<file path="config.mk">
export PLATFORM = ihp-sg13g2
export DESIGN_NAME = reg_scoreboard
export DESIGN_NICKNAME = d
export VERILOG_FILES = /design/src/rtl/reg_scoreboard_pkg.sv /design/src/rtl/reg_scoreboard.sv
export SDC_FILE = /design/constraint.sdc
export NUM_CORES = 1
export LEC_CHECK = 0
export BUFFER_PORTS_ARGS = -buffer_cell sg13g2_buf_2
export CELL_PAD_IN_SITES_DETAIL_PLACEMENT = 1
export CELL_PAD_IN_SITES_GLOBAL_PLACEMENT = 2
export CORE_MARGIN = 24
export CORE_UTILIZATION = 42
export DETAILED_ROUTE_END_ITERATION = 10
export PLACE_DENSITY = 0.85
export SLEW_MARGIN = 15
export SYNTH_ARGS = -nofsm -noshare
export SYNTH_HDL_FRONTEND = slang
export SYNTH_SLANG_ARGS = --single-unit
</file>
<file path="constraint.sdc">
create_clock -name clk -period 2.6 [get_ports clk]
set_clock_uncertainty 0.1 [all_clocks]
set_input_delay 0 -clock clk [delete_from_list [all_inputs] [get_ports clk]]
set_output_delay 0 -clock clk [all_outputs]
set_load 0.02 [all_outputs]
</file>
<file path="src/rtl/reg_scoreboard_pkg.sv">
// Shared types and defaults for the register scoreboard.
// Optional feature macro: SCBD_WB_BYPASS_EN (see reg_scoreboard.sv).
package reg_scoreboard_pkg;

  localparam int unsigned NUM_REGS          = 32;
  localparam int unsigned RADDR_W           = 5;
  localparam int unsigned SCBD_MAX_INFLIGHT = 2;

  typedef logic [RADDR_W-1:0] raddr_t;

  typedef struct packed {
    logic   valid;
    logic   we_rd;
    raddr_t rd_addr;
  } s_scbd_issue_t;

endpackage

</file>
<file path="src/rtl/reg_scoreboard.sv">
// Register scoreboard: counts in-flight rd writes and stalls decode on RAW hazards or a full window.
// Optional macro SCBD_WB_BYPASS_EN: a writeback retiring the last pending write clears the source hazard in the same cycle.
module reg_scoreboard
  import reg_scoreboard_pkg::*;
#(
  parameter int unsigned MAX_INFLIGHT = SCBD_MAX_INFLIGHT
) (
  input  logic                clk,
  input  logic                rst,
  input  logic                issue_valid_i,
  input  logic                issue_ready_i,
  input  logic                issue_we_rd_i,
  input  logic [RADDR_W-1:0]  issue_rd_addr_i,
  input  logic                flush_i,
  input  logic [RADDR_W-1:0]  rs1_addr_i,
  input  logic                rs1_used_i,
  input  logic [RADDR_W-1:0]  rs2_addr_i,
  input  logic                rs2_used_i,
  input  logic                wb_we_rd_i,
  input  logic [RADDR_W-1:0]  wb_rd_addr_i,
  output logic                stall_o,
  output logic [NUM_REGS-1:0] pending_o,
  output logic                busy_o,
  output logic                err_o
);

  localparam int unsigned      CNT_W   = $clog2(MAX_INFLIGHT + 1);
  localparam logic [CNT_W-1:0] CNT_MAX = CNT_W'(MAX_INFLIGHT);
  localparam logic [CNT_W-1:0] CNT_ONE = CNT_W'(1);

  logic [CNT_W-1:0]    cnt_q [NUM_REGS];
  logic [CNT_W-1:0]    cnt_d [NUM_REGS];
  logic [CNT_W-1:0]    total_q, total_d;
  logic                err_q, err_d;

  s_scbd_issue_t       issue;
  logic                wb_hit, wb_ok, wb_orphan;
  logic                byp1, byp2, haz1, haz2, full, iss;
  logic [NUM_REGS-1:0] iss_oh, wb_oh;

  // A flushed slot is treated as a NOP for both stall and issue.
  assign issue.valid   = issue_valid_i & ~flush_i;
  assign issue.we_rd   = issue_we_rd_i;
  assign issue.rd_addr = issue_rd_addr_i;

  assign wb_hit    = wb_we_rd_i & (wb_rd_addr_i != '0);
  assign wb_ok     = wb_hit & (cnt_q[wb_rd_addr_i] != '0);
  assign wb_orphan = wb_hit & ~wb_ok;

`ifdef SCBD_WB_BYPASS_EN
  assign byp1 = wb_hit & (wb_rd_addr_i == rs1_addr_i) & (cnt_q[rs1_addr_i] == CNT_ONE);
  assign byp2 = wb_hit & (wb_rd_addr_i == rs2_addr_i) & (cnt_q[rs2_addr_i] == CNT_ONE);
`else
  assign byp1 = 1'b0;
  assign byp2 = 1'b0;
`endif

  assign haz1 = rs1_used_i & (rs1_addr_i != '0) & (cnt_q[rs1_addr_i] != '0) & ~byp1;
  assign haz2 = rs2_used_i & (rs2_addr_i != '0) & (cnt_q[rs2_addr_i] != '0) & ~byp2;
  assign full = (total_q == CNT_MAX) | (issue.we_rd & (cnt_q[issue.rd_addr] == CNT_MAX));

  // Independent of issue_ready_i so decode can use it without a loop.
  assign stall_o = issue.valid & (haz1 | haz2 | full);

  assign iss = issue.valid & issue_ready_i & ~stall_o & issue.we_rd & (issue.rd_addr != '0);

  assign iss_oh = iss   ? (NUM_REGS'(1) << issue.rd_addr) : '0;
  assign wb_oh  = wb_ok ? (NUM_REGS'(1) << wb_rd_addr_i)  : '0;

  always_comb begin
    cnt_d = cnt_q;
    for (int unsigned r = 1; r < NUM_REGS; r++) begin
      if (iss_oh[r] & ~wb_oh[r]) begin
        cnt_d[r] = cnt_q[r] + CNT_ONE;
      end else if (~iss_oh[r] & wb_oh[r]) begin
        cnt_d[r] = cnt_q[r] - CNT_ONE;
      end
    end
  end

  always_comb begin
    total_d = total_q;
    unique case ({iss, wb_ok})
      2'b10:   total_d = total_q + CNT_ONE;
      2'b01:   total_d = total_q - CNT_ONE;
      default: total_d = total_q;
    endcase
    err_d = err_q | wb_orphan;
  end

  always_ff @(posedge clk) begin
    if (!rst) begin
      cnt_q   <= '{default: '0};
      total_q <= '0;
      err_q   <= 1'b0;
    end else begin
      cnt_q   <= cnt_d;
      total_q <= total_d;
      err_q   <= err_d;
    end
  end

  always_comb begin
    pending_o = '0;
    for (int unsigned r = 0; r < NUM_REGS; r++) begin
      pending_o[r] = (cnt_q[r] != '0);
    end
  end

  assign busy_o = (total_q != '0);
  assign err_o  = err_q;

endmodule

</file>
<file path="ihp-sg13g2_excerpts/config.mk">
# Excerpt of ihp-sg13g2/config.mk
# The design's config.mk overrides what is set with ?=.
export DONT_USE_CELLS += \
sg13g2_lgcp_1 \
sg13g2_sighold \
sg13g2_slgcp_1 \
sg13g2_dfrbp_2
export IO_PLACER_V ?= Metal2
export IO_PLACER_H ?= Metal3
export CORE_MARGIN ?= 17.5
export PLACE_DENSITY ?= 0.65
export MIN_ROUTING_LAYER    ?= Metal2
export MAX_ROUTING_LAYER    ?= Metal5
</file>
<file path="ihp-sg13g2_excerpts/tech.lef">
# Excerpt of ihp-sg13g2/lef/sg13g2_tech.lef
LAYER Metal1
  TYPE ROUTING ;
  DIRECTION HORIZONTAL ;
  PITCH 0.42 ;
  WIDTH 0.16 ;
END Metal1
LAYER Metal2
  TYPE ROUTING ;
  DIRECTION VERTICAL ;
  PITCH 0.48 ;
  WIDTH 0.20 ;
END Metal2
LAYER Metal3
  TYPE ROUTING ;
  DIRECTION HORIZONTAL ;
  PITCH 0.42 ;
  WIDTH 0.20 ;
END Metal3
LAYER Metal4
  TYPE ROUTING ;
  DIRECTION VERTICAL ;
  PITCH 0.48 ;
  WIDTH 0.20 ;
END Metal4
LAYER Metal5
  TYPE ROUTING ;
  DIRECTION HORIZONTAL ;
  PITCH 0.42 ;
  WIDTH 0.20 ;
END Metal5
# Excerpt of ihp-sg13g2/lef/sg13g2_stdcell.lef
SITE CoreSite
  CLASS CORE ;
  SIZE 0.48 BY 3.78 ;
END CoreSite
</file>
<file path="ihp-sg13g2_excerpts/setRC.tcl">
# Excerpt of ihp-sg13g2/setRC.tcl
# Resistance in kohm and capacitance in pF, per um of wire. Final timing uses extracted values instead.
set_layer_rc -layer Metal2 -resistance 2.53519E-03 -capacitance 1.69121E-04
set_layer_rc -layer Metal3 -resistance 1.54329E-03 -capacitance 1.82832E-04
set_layer_rc -layer Metal4 -resistance 6.31424E-04 -capacitance 1.66454E-04
set_layer_rc -layer Metal5 -resistance 6.84051E-04 -capacitance 8.57431E-05
set_wire_rc -signal -resistance 2.07259E-03 -capacitance 1.73072E-04
set_wire_rc -clock -resistance 2.48603E-03 -capacitance 1.44812E-04
</file>
<file path="ihp-sg13g2_excerpts/cells.lib">
/* An excerpt, not the whole library; the values are those that the flow read. Cells: for some kinds
   of gate, the type with the most instances after synthesis of run 1. It also covers part of the
   worst setup path after layout of run 1. Delay tables are given for some arcs of that path, cut to
   the rows and columns near its slews and loads. The other tables are samples, cut to their first
   index points. Other cells, attributes and tables are omitted. */
/* ihp-sg13g2/lib/sg13g2_stdcell_typ_1p20V_25C.lib */
library (sg13g2_stdcell_typ_1p20V_25C) {
  delay_model : table_lookup;
  capacitive_load_unit (1,pf);
  leakage_power_unit : "1pW";
  time_unit : "1ns";
  voltage_unit : "1V";
  nom_temperature : 25;
  nom_voltage : 1.2;
  operating_conditions (sg13g2_stdcell_typ_1p20V_25C) {
    process : 1;
    temperature : 25;
    voltage : 1.2;
  }
  lu_table_template (TIMING_DELAY_7x7ds1) {
    variable_1 : input_net_transition;
    variable_2 : total_output_net_capacitance;
  }
  power_lut_template (passive_POWER_7x1ds1) {
    variable_1 : input_transition_time;
  }
  cell (sg13g2_and3_1) {
    area : 12.7008;
    pin (X) {
      direction : "output";
      function : "(A*B*C)";
      timing () {
        related_pin : "A";
        timing_sense : positive_unate;
        timing_type : combinational;
        cell_rise (TIMING_DELAY_7x7ds1) {
          index_1 ("0.0186, 0.0966, 0.174");
          index_2 ("0.001, 0.0234");
          values ( \
            "0.0899004, 0.165508", \
            "0.1217, 0.197818", \
            "0.144849, 0.222502" \
          );
        }
      }
    }
    pin (A) {
      direction : "input";
      capacitance : 0.00253572;
    }
    pin (B) {
      direction : "input";
      capacitance : 0.00251441;
    }
    pin (C) {
      direction : "input";
      capacitance : 0.00252248;
    }
  }
  cell (sg13g2_buf_1) {
    area : 7.2576;
    pin (X) {
      direction : "output";
      function : "A";
      timing () {
        related_pin : "A";
        timing_sense : positive_unate;
        timing_type : combinational;
        cell_rise (TIMING_DELAY_7x7ds1) {
          index_1 ("0.0186, 0.0966, 0.174, 0.3294, 0.6408");
          index_2 ("0.001, 0.0234, 0.039, 0.0648, 0.108");
          values ( \
            "0.0497009, 0.115315, 0.158891, 0.230819, 0.350969", \
            "0.0829743, 0.149228, 0.192875, 0.26469, 0.385024", \
            "0.103788, 0.170779, 0.214343, 0.286279, 0.406452", \
            "0.132908, 0.202704, 0.246186, 0.317797, 0.437829", \
            "0.172056, 0.249008, 0.292117, 0.363637, 0.483223" \
          );
        }
      }
    }
    pin (A) {
      direction : "input";
      capacitance : 0.00226339;
    }
  }
  cell (sg13g2_dfrbpq_1) {
    area : 48.9888;
    cell_leakage_power : 510.516;
    pin (Q) {
      direction : "output";
      function : "IQ";
      timing () {
        related_pin : "CLK";
        timing_sense : non_unate;
        timing_type : rising_edge;
        cell_fall (TIMING_DELAY_7x7ds1) {
          index_1 ("0.0186, 0.0966");
          index_2 ("0.0234, 0.039");
          values ( \
            "0.209118, 0.243731", \
            "0.246853, 0.281603" \
          );
        }
      }
    }
    pin (CLK) {
      direction : "input";
      capacitance : 0.00276968;
      internal_power () {
        rise_power (passive_POWER_7x1ds1) {
          index_1 ("0.0186, 0.0966, 0.174");
          values ( \
            "0.0110468, 0.0106605, 0.0106869" \
          );
        }
      }
    }
    pin (D) {
      direction : "input";
      capacitance : 0.00141962;
    }
    pin (RESET_B) {
      direction : "input";
      capacitance : 0.00508666;
    }
    ff (IQ,IQN) {
      clear : "RESET_B'";
      clocked_on : "CLK";
      next_state : "D";
    }
  }
  cell (sg13g2_inv_1) {
    area : 5.4432;
    cell_leakage_power : 63.0032;
    pin (Y) {
      direction : "output";
      function : "!(A)";
    }
    pin (A) {
      direction : "input";
      capacitance : 0.00286745;
    }
  }
  cell (sg13g2_nand3_1) {
    area : 9.072;
    pin (Y) {
      direction : "output";
      function : "!(A*B*C)";
      timing () {
        related_pin : "C";
        timing_sense : negative_unate;
        timing_type : combinational;
        cell_fall (TIMING_DELAY_7x7ds1) {
          index_1 ("0.174, 0.3294");
          index_2 ("0.001, 0.0234");
          values ( \
            "0.099889, 0.250183", \
            "0.123249, 0.295429" \
          );
        }
      }
    }
    pin (A) {
      direction : "input";
      capacitance : 0.00287977;
    }
    pin (B) {
      direction : "input";
      capacitance : 0.00300949;
    }
    pin (C) {
      direction : "input";
      capacitance : 0.00297917;
    }
  }
  cell (sg13g2_nor2_1) {
    area : 7.2576;
    cell_leakage_power : 82.9235;
    pin (Y) {
      direction : "output";
      function : "!(A+B)";
      timing () {
        related_pin : "A";
        timing_sense : negative_unate;
        timing_type : combinational;
        cell_rise (TIMING_DELAY_7x7ds1) {
          index_1 ("0.0186, 0.0966");
          index_2 ("0.0234, 0.039");
          values ( \
            "0.172917, 0.262696", \
            "0.20404, 0.294121" \
          );
        }
      }
    }
    pin (A) {
      direction : "input";
      capacitance : 0.00304068;
    }
    pin (B) {
      direction : "input";
      capacitance : 0.00291906;
    }
  }
}
</file>
-- Yosys cells after proc, flatten, opt, wreduce, memory -nomap -nowiden
Index checks and enable logic that the tools add are counted.
- eq/ne operators: 4
- $add $sub $neg: 64
- shift-type cells: 2
- magnitude comparators: 4
- reductions and logical operators: 71
- bitwise operators: 149
- mux-type cells: 77
- operators by type and width (operator ; number):
    two-way mux 2 bit ; 70
    nonzero test 2 bit ; 67
    AND 1 bit ; 76
    NOT 1 bit ; 65
    adder 2 x 1 -> 2 bit, second input constant ; 32
    two-way mux 32 bit ; 2
    << shifter 1 x 5 -> 32 bit, first input constant ; 2
    subtractor 2 x 1 -> 2 bit, second input constant ; 32
    binary-select mux 2 bit (select 5 bit) ; 4
    greater-or-equal comparator 6 bit, second input constant ; 4
    NOT 5 -> 6 bit ; 4
    nonzero test 5 bit ; 4
    equality test 2 bit, second input constant ; 3
    OR 1 bit ; 4
    case mux 2 bit (2 select lines) ; 1
    equality test 2 x 1 -> 1 bit, second input constant ; 1
- word-level logic and storage cells: 404
- input port bits: 29
- output and inout port bits: 35
- bits in registers: 65

-- Logic depth before layout (Yosys ltp)
Gate-level depths: netlist of run 1.
- word-level depth: 18
- depth in mapped cells: 13
- depth with buffers taken out: 10

-- Worst setup path after synthesis of run 1
No wires, ideal clock.
- kind: register to register
- from: register cnt_q[34] in the netlist's numbering
- to: register cnt_q[13] in the netlist's numbering
- stages on the path, launching flop included: 13
- required time: 2382 ps
- period minus slack after synthesis: 1797 ps
- arrival: 1579 ps
- path buffers: 3
- setup slack: 803 ps
- library setup time: 118 ps
- path through: dfrbpq_1 -> buf_8 -> nor3_1 -> a21oi_1 -> mux4_1 -> a221oi_1 -> and4_2 -> buf_8 -> nand4_1 -> buf_4 -> nor4_2 -> or3_1 -> and3_1
- longest elaborated chain between the ends: 16
- elaborated cells on any way between the ends: 36
- those cells by class: 1 x eq/ne; 15 x mux; 16 x bitwise; 4 x reduce/logical
- ends and longest elaborated chain (element ; line ; source):
    from (decl) ; reg_scoreboard.sv:31 ; logic [CNT_W-1:0] cnt_q [NUM_REGS];
    from (signal assigned) ; reg_scoreboard.sv:97 ; cnt_q <= cnt_d;
    binary-select mux 2 bit (select 5 bit), on equally long branches ; reg_scoreboard.sv:60, reg_scoreboard.sv:58, reg_scoreboard.sv:59 ;
    two-way mux 2 bit, on equally long branches (2 in series) ; reg_scoreboard.sv:60, reg_scoreboard.sv:58, reg_scoreboard.sv:59 ;
    equality test 2 bit (tied with other cells) ; reg_scoreboard.sv:60 ; assign full = (total_q == CNT_MAX) | (issue.we_rd & (cnt_q[issue.rd_addr] == CNT_MAX));
    AND 1 bit, on equally long branches ; reg_scoreboard.sv:60, reg_scoreboard.sv:58, reg_scoreboard.sv:59 ;
    OR 1 bit, on equally long branches ; reg_scoreboard.sv:60, reg_scoreboard.sv:63 ;
    OR 1 bit ; reg_scoreboard.sv:63 ; assign stall_o = issue.valid & (haz1 | haz2 | full);
    AND 1 bit ; reg_scoreboard.sv:63 ;
    NOT 1 bit ; reg_scoreboard.sv:65 ; assign iss = issue.valid & issue_ready_i & ~stall_o & issue.we_rd & (issue.rd_addr != '0);
    AND 1 bit (3 in series) ; reg_scoreboard.sv:65 ;
    two-way mux 32 bit ; reg_scoreboard.sv:67 ; assign iss_oh = iss ? (NUM_REGS'(1) << issue.rd_addr) : '0;
    NOT 1 bit ; reg_scoreboard.sv:75 ; end else if (~iss_oh[r] & wb_oh[r]) begin
    AND 1 bit ; reg_scoreboard.sv:75 ;
    nonzero test 2 bit (no source line) ; n/a ;
Several ways; a longest one is shown, not always the timed one. The select of a mux whose other input is x is not followed.
A chain may end at the register's enable or synchronous reset.

-- Worst setup path after layout of run 1
- from: register cnt_q[50] in the netlist's numbering
- to: register cnt_q[16] in the netlist's numbering
The elaborated chain is that of the path after synthesis.

-- The excerpt's cells in the synthesized netlist of run 1
- instances and area (library cell ; number ; area (µm²)):
    nor2_1 ; 102 ; 740.3
    dfrbpq_1 ; 65 ; 3184.3
    inv_1 ; 54 ; 293.9
    nand3_1 ; 35 ; 317.5
    buf_1 ; 19 ; 137.9
    and3_1 ; 15 ; 190.5
    types not in the excerpt (34) ; 487 ; 5959.4
    all cells ; 777 ; 10823.8

-- Slew, load and delay along the final worst setup path of run 1
Loads are pin plus wire capacitance. Wire resistance can move a delay away from a plain table lookup.
- kind: register to register
- clock arrival at the launching flip-flop: 0.3130 ns
- arcs (library cell ; arc ; transitions ; input wire delay (ns) ; slew at the input (ns) ; fanout ; load capacitance (pF) ; arc delay (ns)):
    dfrbpq_1 ; CLK to Q ; rise to fall ; 0.0000 ; 0.0288 ; 5 ; 0.0266 ; 0.2211
    nor2_1 ; A to Y ; fall to rise ; 0.0002 ; 0.0873 ; 4 ; 0.0278 ; 0.2255
    mux4_1 ; A2 to X ; rise to rise ; 0.0008 ; 0.2402 ; 1 ; 0.0053 ; 0.2399
    mux2_1 ; A1 to X ; rise to rise ; 0.0001 ; 0.0450 ; 1 ; 0.0064 ; 0.1027
    a22oi_1 ; A2 to Y ; rise to fall ; 0.0001 ; 0.0435 ; 1 ; 0.0075 ; 0.0864
    a22oi_1 ; B2 to Y ; fall to rise ; 0.0001 ; 0.0825 ; 6 ; 0.0278 ; 0.2351
    buf_1 ; A to X ; rise to rise ; 0.0006 ; 0.2599 ; 6 ; 0.0234 ; 0.1884
    and3_1 ; A to X ; rise to rise ; 0.0001 ; 0.1031 ; 3 ; 0.0204 ; 0.1896
    buf_1 ; A to X ; rise to rise ; 0.0002 ; 0.0985 ; 5 ; 0.0199 ; 0.1393
    buf_1 ; A to X ; rise to rise ; 0.0003 ; 0.0893 ; 7 ; 0.0478 ; 0.2132
    nand3_1 ; C to Y ; rise to fall ; 0.0016 ; 0.1996 ; 1 ; 0.0064 ; 0.1405
    xnor2_1 ; B to Y ; fall to fall ; 0.0001 ; 0.1106 ; 1 ; 0.0041 ; 0.1207
    nor2_1 ; B to Y ; fall to rise ; 0.0000 ; 0.0516 ; 1 ; 0.0034 ; 0.0599
- arrival: 2.4794 ns
- required time: 2.6760 ns
- setup slack: 0.1966 ns

==> results.py, run 1 <==
metrics = {
    "status": {
        "status": "complete, but fails checks",
        "violations": "max-fanout violations",
    },
    "sta": {
        "fmax_mhz": 416,
        "worst_pin_slew_ns": 0.443,
        "min_period_ns": 2.40,
        "relSlewSlack": 0.823,
        "setup_tns_ns": 0,
        "setup_violations": 0,
        "rsz0062_at_grt": "false",
        "period_share": 0.924,
        "setup_slack_ns": 0.197,
        "report.final.slew_viol_count": 0,
        "timing.hold.ws_ns": 0.0494,
        "hold_viol": 0,
        "drv_fanout": 1,
    },
    "pwr": {
        "power_density_nw_per_um2": 246,
        "leakagePower_uw": 0.756,
        "ir_drop_mv": 7.50,
        "p_total_uw": 3000,
    },
    "global_routing": {
        "grt_first_pass_wirelength_um": 45800,
        "grt_antenna_before_repair": 0,
        "grt.total_usage": 0.0961,
        "grt_overflow": 0,
        "grt_pass1_vias": 6122,
        "grt_max_degree": 17,
    },
    "worst_setup_path": {
        "rr_startpoint": "cnt_q[50]",
        "path_class": "reg2reg",
        "required_ns": 2.68,
        "crit_start": "cnt_q[50]",
        "worst_setup_path_end_kind": "flip-flop",
        "cp_max_fo": 7,
        "critPathLaunchType": "flip-flop",
        "timing.critical_path.arrival_ns": 2.48,
    },
    "drt": {
        "wl_per_cell_um": 33.6,
        "drtPass1Iterations": 5,
        "drc_errors": 0,
        "metal2_length_um": 15500,
        "drt_iter0_drc": 426,
        "wl_um": 30800,
        "post_drt_via_cell_ratio": 6.44,
        "vias": 5896,
        "dr_wl_metal4_um": 1260,
        "metal3WireLength_um": 14100,
        "ant_nets": 0,
    },
    "place": {
        "post-place-ws_ns": 0.281,
        "dp_hpwl_um": 25000,
        "placed_cell_area_sq_um": 11300,
        "io_buffers": 62,
        "place_congestion": 0.557,
    },
    "synth": {
        "synth_top_area_frac": 0.294,
        "ys_seq_area_frac": 0.294,
        "synth.distinct_cells": 40,
        "syn_area_sq_um": 10800,
        "ys_warn_count": 1,
        "yosys-top-cells-area": "dfrbpq_1, nor2_1, mux4_1",
        "syn_area_per_cell_sq_um": 13.9,
        "yosysTopAreaCell": "dfrbpq_1",
        "yosys_register_bits": 65,
        "synth_cells": 777,
    },
    "die": {
        "die_x_um": 209,
        "core_area_sq_um": 24800,
        "rows": 41,
        "taps": 0,
        "die_h_um": 209,
        "initial_core_util": 0.436,
        "fp.dieArea_sq_um": 43500,
        "io_pins": 64,
    },
    "final_layout": {
        "finalInstanceArea_sq_um": 12200,
        "drive_above_1_share": 0.120,
        "nets": 932,
        "diodes": 0,
        "area_growth_pct": 12.7,
    },
    "clock_tree": {
        "clockBufferDepth": 2,
        "root_buffer": "buf_8",
        "clk_pin_slew_ns": 0.03,
        "cts_tree": "built",
        "htreeDepth": 4,
        "postCtsSetupBuffers": 0,
        "clk_latency_ns": 0.32,
        "cts.sinks": 65,
        "numCtsBuffers": 17,
    },
    "worst_hold_path": {
        "hp-start": "wb_rd_addr_i[4]",
        "min_path_type": "in2reg",
    },
    "job": {
        "cap_violations": 0,
    },
}
## path summary, 6_finish.rpt
path,endpoint,slack (ns),cells after the start
hold reg to reg,err_o,0.18,2
setup / recovery,cnt_q[16],0.20,12
hold / removal,err_o,0.05,5
setup reg to reg,cnt_q[16],0.20,12
## kinds of logic after synthesis
kind of cell	count (synthesis)	share of synthesized area
simple gates	379	0.318
buf+inv	124	0.110
compound gates	111	0.105
flops	65	0.294
xor+xnor	63	0.0845
mux	33	0.0867
other cells	2	0.00134
## area by class of cell
type / instances / area [sq um]
inverter: 56 / 308
tie: 66 / 479
multi-input combinational: 586 / 6440
timing repair buffer: 111 / 962
sequential: 65 / 3180
fill: 1806 / 12600
clock inverter: 15 / 81.6
clock buffer: 17 / 749
## cell usage in the layout, fill, tap and decap left out, types with 17 or more instances in the layout
| cell type | netlist | routed |
|---|---|---|
| dfrbpq_1 | 65 | 65 |
| buf_2 | 17 | 66 |
| and2_1 | 24 | 24 |
| a21oi_1 | 41 | 41 |
| o21ai_1 | 28 | 28 |
| xnor2_1 | 40 | 40 |
| a22oi_1 | 24 | 24 |
| nand3_1 | 35 | 35 |
| xor2_1 | 23 | 23 |
| nor2_1 | 102 | 101 |
| mux4_1 | 17 | 17 |
| nor3_1 | 34 | 34 |
| tiehi | 1 | 65 |
| nand2b_1 | 20 | 20 |
| inv_1 | 54 | 69 |
| nand2_1 | 41 | 41 |
| nor2b_1 | 30 | 30 |
| buf_1 | 19 | 41 |
## synthesized netlist by cell type, drive strengths merged
library cell / instances
or2: 16
nand2b: 20
a21o: 4
xnor2: 40
and3: 15
inv: 56
or3: 9
nor2b: 31
a221oi: 12
mux2: 16
tiehi: 1
nor4: 10
buf: 68
nand4: 11
nand3: 35
a22oi: 24
nor2: 115
mux4: 17
nand3b: 3
a21oi: 43
o21ai: 28
nor3: 35
dfrbpq: 65
and2: 24
xor2: 23
nand2: 44
tielo: 1
and4: 11
## metal layers
metal,track usage,vias up,share of wire
Metal4,0.00246,2,0.041
Metal1,-,2898,-
Metal3,0.158,180,0.46
Metal2,0.232,2816,0.50
Metal5,0,-,0.00016
## metrics by stage
stage                     utilization  instances
after floorplan                     -        841
after global placement          0.455        880
after detailed placement        0.455        880
after CTS                       0.491        916
after global routing            0.491        916
final                           0.491        916
## state kept, by name, summed over array words and instances, names as in the netlist
signal	flops
err_o	1
cnt_q	62
total_q	2
## critical path, cell delays in order, from the launching register on
cell      delay (ns)
dfrbpq_1        0.22
nor2_1          0.23
mux4_1          0.24
mux2_1          0.10
a22oi_1         0.09
a22oi_1         0.24
buf_1           0.19
and3_1          0.19
buf_1           0.14
buf_1           0.21
nand3_1         0.14
xnor2_1         0.12
nor2_1          0.06
## power breakdown
| part | switching [uW] | internal [uW] | total (uW) |
|---|---|---|---|
| logic | 169 | 101 | 270 |
| clock network | 419 | 940 | 1360 |
| registers | 6.61 | 1370 | 1370 |
## what timing repair did
action | CTS | global route
hold buffers | 4 | 0
endpoints found under the hold margin | 14 | 0
setup endpoints to repair | 0 | 2
resized for setup | 0 | 1
Power figures use the tool's default switching activity.
==> run 2, diff against run 1 <==
--- a/config.mk
+++ b/config.mk
@@ -11,6 +11,7 @@
 export CORE_MARGIN = 24
 export CORE_UTILIZATION = 42
 export DETAILED_ROUTE_END_ITERATION = 10
+export MAX_ROUTING_LAYER = Metal4
 export PLACE_DENSITY = 0.85
 export SLEW_MARGIN = 15
 export SYNTH_ARGS = -nofsm -noshare
==> constraint.sdc (replaced) <==
create_clock -name clk -period 2.6 [get_ports clk]
set_clock_uncertainty 0.1 [all_clocks]
set_input_delay 0.13 -clock clk [delete_from_list [all_inputs] [get_ports clk]]
set_output_delay 0.13 -clock clk [all_outputs]
set_load 0.02 [all_outputs]
==> results.py, run 2 (same netlist as run 1, synthesis figures left out) <==
metrics = {
    "worst_setup_path": {
        "path_class": "reg2out",
        "cpMostUsedCell": "a22oi_1",
        "worst_setup_path_end_kind": "primary output",
        "rrSetupSlack_ns": 0.26,
        "cpLargestDelayFamily": "simple AND/OR/NAND/NOR gates",
        "required_ns": 2.37,
        "critPathLaunchType": "flip-flop",
        "rr_startpoint": "cnt_q[56]",
        "cp_max_fo": 7,
        "timing.rr.end": "cnt_q[43]",
        "cp_num_buf_inv": 2,
        "cp_slowest_cell": "nor2_1",
        "crit_start": "cnt_q[56]",
        "reg2reg_depth": 11,
        "crit_chain": "nor2_1 -> mux4_1 -> mux2_1 -> a22oi_1 -> a22oi_1 -> buf_1 -> nand3_1 -> and2_1 -> buf_2",
        "timing.critical_path.arrival_ns": 2.14,
        "cpPeakStageDelay_ns": 0.29,
    },
    "clock_tree": {
        "root_buffer": "buf_8",
        "clk_pin_slew_ns": 0.03,
        "clk_latency_ns": 0.31,
        "postCtsSetupBuffers": 0,
        "cts_resized": 0,
        "clockBufferDepth": 2,
        "numCtsBuffers": 17,
        "cts.sinks": 65,
        "holdBufCountCts": 1,
        "cts_tree": "built",
        "htreeDepth": 4,
    },
    "sta": {
        "fmax_mhz": 422,
        "worst_pin_slew_ns": 0.413,
        "report.final.slew_viol_count": 0,
        "rsz0062_at_grt": "false",
        "setup_slack_ns": 0.229,
        "period_share": 0.912,
        "min_period_ns": 2.37,
        "relSlewSlack": 0.835,
        "drv_fanout": 1,
        "setup_tns_ns": 0,
        "hold_viol": 0,
        "setup_violations": 0,
    },
    "die": {
        "die_h_um": 209,
        "core_area_sq_um": 24800,
        "die_x_um": 209,
        "io_pins": 64,
        "taps": 0,
        "rows": 41,
        "fp.dieArea_sq_um": 43500,
        "initial_core_util": 0.436,
    },
    "global_routing": {
        "grt_overflow": 0,
        "grt_antenna_before_repair": 0,
        "grt_max_degree": 17,
        "grt.total_usage": 0.133,
        "grt_pass1_vias": 6167,
        "grt_first_pass_wirelength_um": 45600,
    },
    "status": {
        "violations": "max-fanout violations",
        "status": "complete, but fails checks",
    },
    "place": {
        "post-place-ws_ns": 0.294,
        "io_buffers": 62,
        "place_congestion": 0.656,
        "dp_hpwl_um": 25000,
    },
    "worst_hold_path": {
        "min_path_type": "in2reg",
        "whs_endpoint": "cnt_q[2]",
        "hp-start": "issue_rd_addr_i[3]",
        "hold_depth": 5,
    },
    "final_layout": {
        "drive_above_1_share": 0.119,
        "diodes": 0,
        "area_growth_pct": 12.0,
        "final_common_cell": "nor2_1",
        "top_register": "cnt_q",
        "multi_input_area_sq_um": 6430,
        "regArea_sq_um": 3180,
        "layout_common_cells": "nor2_1, inv_1, dfrbpq_1, tiehi, buf_2",
        "nets": 926,
        "largest_reg_flops": 62,
        "final.fill_count": 1828,
    },
    "pwr": {
        "leakagePower_uw": 0.759,
        "ir_drop_mv": 7.95,
        "power_density_nw_per_um2": 246,
    },
    "drt": {
        "wl_um": 30500,
        "dr.max_layer_used": "Metal4",
        "metal2_length_um": 15000,
        "drtPass1Iterations": 5,
        "ant_nets": 0,
        "post_drt_via_cell_ratio": 6.33,
        "wl_per_cell_um": 33.6,
        "metal3WireLength_um": 14400,
        "dr_wl_metal4_um": 1160,
        "drt_iter0_drc": 378,
        "drc_errors": 0,
        "vias": 5756,
    },
    "job": {
        "cap_violations": 0,
    },
}
## run 2: cell types whose count changed in the layout (fill, tap and decap cells not counted), sizes merged
cell,change
buf,-3
dlygate4sd3,-3
## run 2: stage by stage
stage	total power, uW	util	hold WS (ns)	cells	cell area [sq um]
after global routing	3080	0.488	0.0889	910	12100
after CTS	3000	0.488	0.0687	910	12100
after floorplan	1580	-	0.185	841	11300
final	2980	0.488	0.102	910	12100
after detailed placement	1640	0.454	0.182	877	11300
after global placement	1640	0.454	0.173	877	11300
## run 2: cell type report
| type | count | area share |
|---|---|---|
| Inverter | 56 | 0.0254 |
| Sequential cell | 65 | 0.263 |
| Clock buffer | 17 | 0.0618 |
| Tie cell | 66 | 0.0395 |
| Multi-Input combinational cell | 586 | 0.531 |
| Clock inverter | 15 | 0.00673 |
| Timing Repair Buffer | 105 | 0.0733 |
## run 2: where the power goes
part / total (uW) / internal [uW] / switching [uW]
clock network: 1350 / 939 / 407
registers: 1370 / 1370 / 6.71
logic: 265 / 97.7 / 168
## run 2: worst max-delay path by stage
stage,end,cells past startpoint
floorplan,cnt_q[13],12
global placement,cnt_q[50],11
detailed placement,cnt_q[50],11
CTS,stall_o,9
global route,stall_o,9
finish,stall_o,9
## run 2: per-layer routing
layer	up-vias	track usage
Metal2	2725	0.223
Metal3	148	0.163
Metal1	2883	-
Metal5	-	-
Metal4	0	0.00410
## run 2: worst register-to-register path, stage by stage (launching register included)
cell,delay (ns)
dfrbpq_1,0.21
nor2_1,0.29
mux4_1,0.26
mux2_1,0.10
a22oi_1,0.08
a22oi_1,0.25
buf_1,0.19
nand3_1,0.08
buf_1,0.25
nor3_2,0.18
or3_1,0.12
and3_1,0.11
==> run 3, diff against run 2 <==
--- a/config.mk
+++ b/config.mk
@@ -9,11 +9,12 @@
 export CELL_PAD_IN_SITES_DETAIL_PLACEMENT = 1
 export CELL_PAD_IN_SITES_GLOBAL_PLACEMENT = 2
 export CORE_MARGIN = 24
-export CORE_UTILIZATION = 42
+export CORE_UTILIZATION = 43
+export CTS_BUF_LIST = sg13g2_buf_2
 export DETAILED_ROUTE_END_ITERATION = 10
 export MAX_ROUTING_LAYER = Metal4
-export PLACE_DENSITY = 0.85
-export SLEW_MARGIN = 15
+export PLACE_DENSITY = 0.87
+export SLEW_MARGIN = 5
 export SYNTH_ARGS = -nofsm -noshare
 export SYNTH_HDL_FRONTEND = slang
 export SYNTH_SLANG_ARGS = --single-unit
==> results.py, run 3 (same netlist as run 1, synthesis figures left out) <==
metrics = {
    "sta": {
        "hold_viol": 0,
        "worst_pin_slew_ns": 0.424,
        "drv_fanout": 1,
        "relSlewSlack": 0.831,
        "report.final.slew_viol_count": 0,
        "setup_violations": 0,
        "fmax_mhz": 423,
        "period_share": 0.910,
        "min_period_ns": 2.37,
        "setup_tns_ns": 0,
        "rsz0062_at_grt": "false",
    },
    "worst_setup_path": {
        "cp_slowest_cell": "and4_2",
        "worst_setup_path_end_kind": "primary output",
        "crit_chain": "nor2_1 -> a21oi_1 -> mux4_1 -> a22oi_1 -> and4_2 -> buf_1 -> nand3_1 -> and2_1 -> buf_2",
        "timing.rr.end": "cnt_q[5]",
        "rrSetupSlack_ns": 0.30,
        "timing.critical_path.arrival_ns": 2.14,
        "cpPeakStageDelay_ns": 0.25,
        "required_ns": 2.37,
        "cp_max_fo": 7,
        "critPathLaunchType": "flip-flop",
        "rr_startpoint": "cnt_q[16]",
        "path_class": "reg2out",
        "reg2reg_depth": 10,
    },
    "pwr": {
        "leakagePower_uw": 0.753,
        "power_density_nw_per_um2": 177,
        "combPwrFrac": 0.129,
        "p_int_uw": 1590,
        "p_seq_frac": 0.664,
        "p_sw_uw": 451,
        "p_total_uw": 2050,
        "ir_drop_mv": 1.48,
        "p_clk_frac": 0.207,
        "p_sw_frac": 0.220,
    },
    "drt": {
        "drt_iter0_drc": 439,
        "drtPass1Iterations": 6,
        "dr.max_layer_used": "Metal4",
        "wl_per_cell_um": 33.3,
        "ant_nets": 0,
        "drc_errors": 0,
        "metal3WireLength_um": 13900,
        "vias": 5844,
        "dr_wl_metal4_um": 1350,
        "wl_um": 30400,
        "metal2_length_um": 15200,
        "post_drt_via_cell_ratio": 6.41,
    },
    "final_layout": {
        "top_register": "cnt_q",
        "layout_common_cells": "nor2_1, buf_2, inv_1",
        "largest_reg_flops": 62,
        "post-route-util": 0.471,
        "area_growth_pct": 6.70,
        "diodes": 0,
        "final_common_cell": "nor2_1",
        "fin_cells": 912,
        "nets": 928,
        "drive_above_1_share": 0.116,
        "finalInstanceArea_sq_um": 11600,
    },
    "clock_tree": {
        "root_buffer": "buf_2",
        "clk_pin_slew_ns": 0.07,
        "cts.sinks": 65,
        "clockBufferDepth": 2,
        "htreeDepth": 4,
        "numCtsBuffers": 17,
        "cts_tree": "built",
        "cts_resized": 0,
        "clk_latency_ns": 0.37,
    },
    "job": {
        "cap_violations": 0,
    },
    "die": {
        "io_pins": 64,
        "core_area_sq_um": 24500,
        "taps": 0,
        "rows": 41,
        "die_h_um": 207,
        "fp.dieArea_sq_um": 42700,
        "initial_core_util": 0.441,
        "die_x_um": 207,
    },
    "worst_hold_path": {
        "whs_endpoint": "cnt_q[60]",
        "hold_depth": 5,
        "hp-start": "issue_rd_addr_i[3]",
        "min_path_type": "in2reg",
    },
    "place": {
        "dp_hpwl_um": 25000,
        "io_buffers": 62,
        "placed_cell_area_sq_um": 11300,
        "dp.cells": 878,
        "place_congestion": 0.678,
    },
    "global_routing": {
        "grt.total_usage": 0.135,
        "grt_antenna_before_repair": 0,
        "grt_pass1_vias": 6148,
        "grt_overflow": 0,
        "grt_first_pass_wirelength_um": 45900,
        "grt_max_degree": 17,
    },
    "status": {
        "violations": "max-fanout violations",
        "status": "complete, but fails checks",
    },
}
run 3: cell count changes in the layout (fill, tap and decap cells not counted):
cell | previous run | this run
buf_16 | 16 | 0
dlygate4sd3_1 | 1 | 2
buf_2 | 65 | 80
buf_8 | 1 | 0
buf_1 | 39 | 42
run 3: how the worst max path moves through the flow:
stage                        from         to  slack (ns)
6_report                cnt_q[16]    stall_o        0.23
5_1_grt                 cnt_q[16]    stall_o        0.03
4_1_cts                 cnt_q[16]    stall_o        0.25
3_5_place_dp   issue_rd_addr_i[1]  cnt_q[43]        0.22
3_3_place_gp   issue_rd_addr_i[1]  cnt_q[43]        0.27
2_1_floorplan           cnt_q[34]  cnt_q[13]        0.80
run 3: power by group through the flow:
stage	clock network, uW	logic (uW)	registers, uW
final	423	265	1360
after global routing	489	286	1350
after CTS	435	257	1360
after detailed placement	0	256	1390
after global placement	0	253	1380
after floorplan	0	194	1380
run 3: what timing repair did:
item | 4_1_cts | 5_1_grt
endpoints found under the hold margin | 5 | 1
hold buffers | 1 | 1
setup buffers | 0 | 0
run 3: routing by layer:
| layer | vias up | GRT usage |
|---|---|---|
| Metal5 | - | - |
| Metal4 | 0 | 0.00395 |
| Metal3 | 189 | 0.158 |
| Metal2 | 2767 | 0.237 |
| Metal1 | 2888 | - |
run 3: critical path: cells and delay by family (launching register included):
| family | cells | cell delay [ns] |
|---|---|---|
| buffers and inverters | 2 | 0.24 |
| multiplexers | 1 | 0.23 |
| flip-flops | 1 | 0.22 |
| AO/OA/AOI/OAI | 2 | 0.24 |
| AND/OR/NAND/NOR | 4 | 0.83 |
run 3: area by class of cell:
cell class,instances,area (sq um)
clock inverters,15,81.6
flip-flops and latches,65,3180
inverters,56,308
multi-input cells,586,6430
fillers,1832,13000
clock buffers,17,154
tie cells,66,479
repair buffers,107,909
run 3: stage by stage:
step           hold slack, ns  setup slack (ns)
6_report               0.0648             0.235
5_1_grt                0.0245            0.0270
4_1_cts               0.00657             0.248
3_5_place_dp            0.178             0.221
3_3_place_gp            0.173             0.270
2_1_floorplan           0.185             0.803
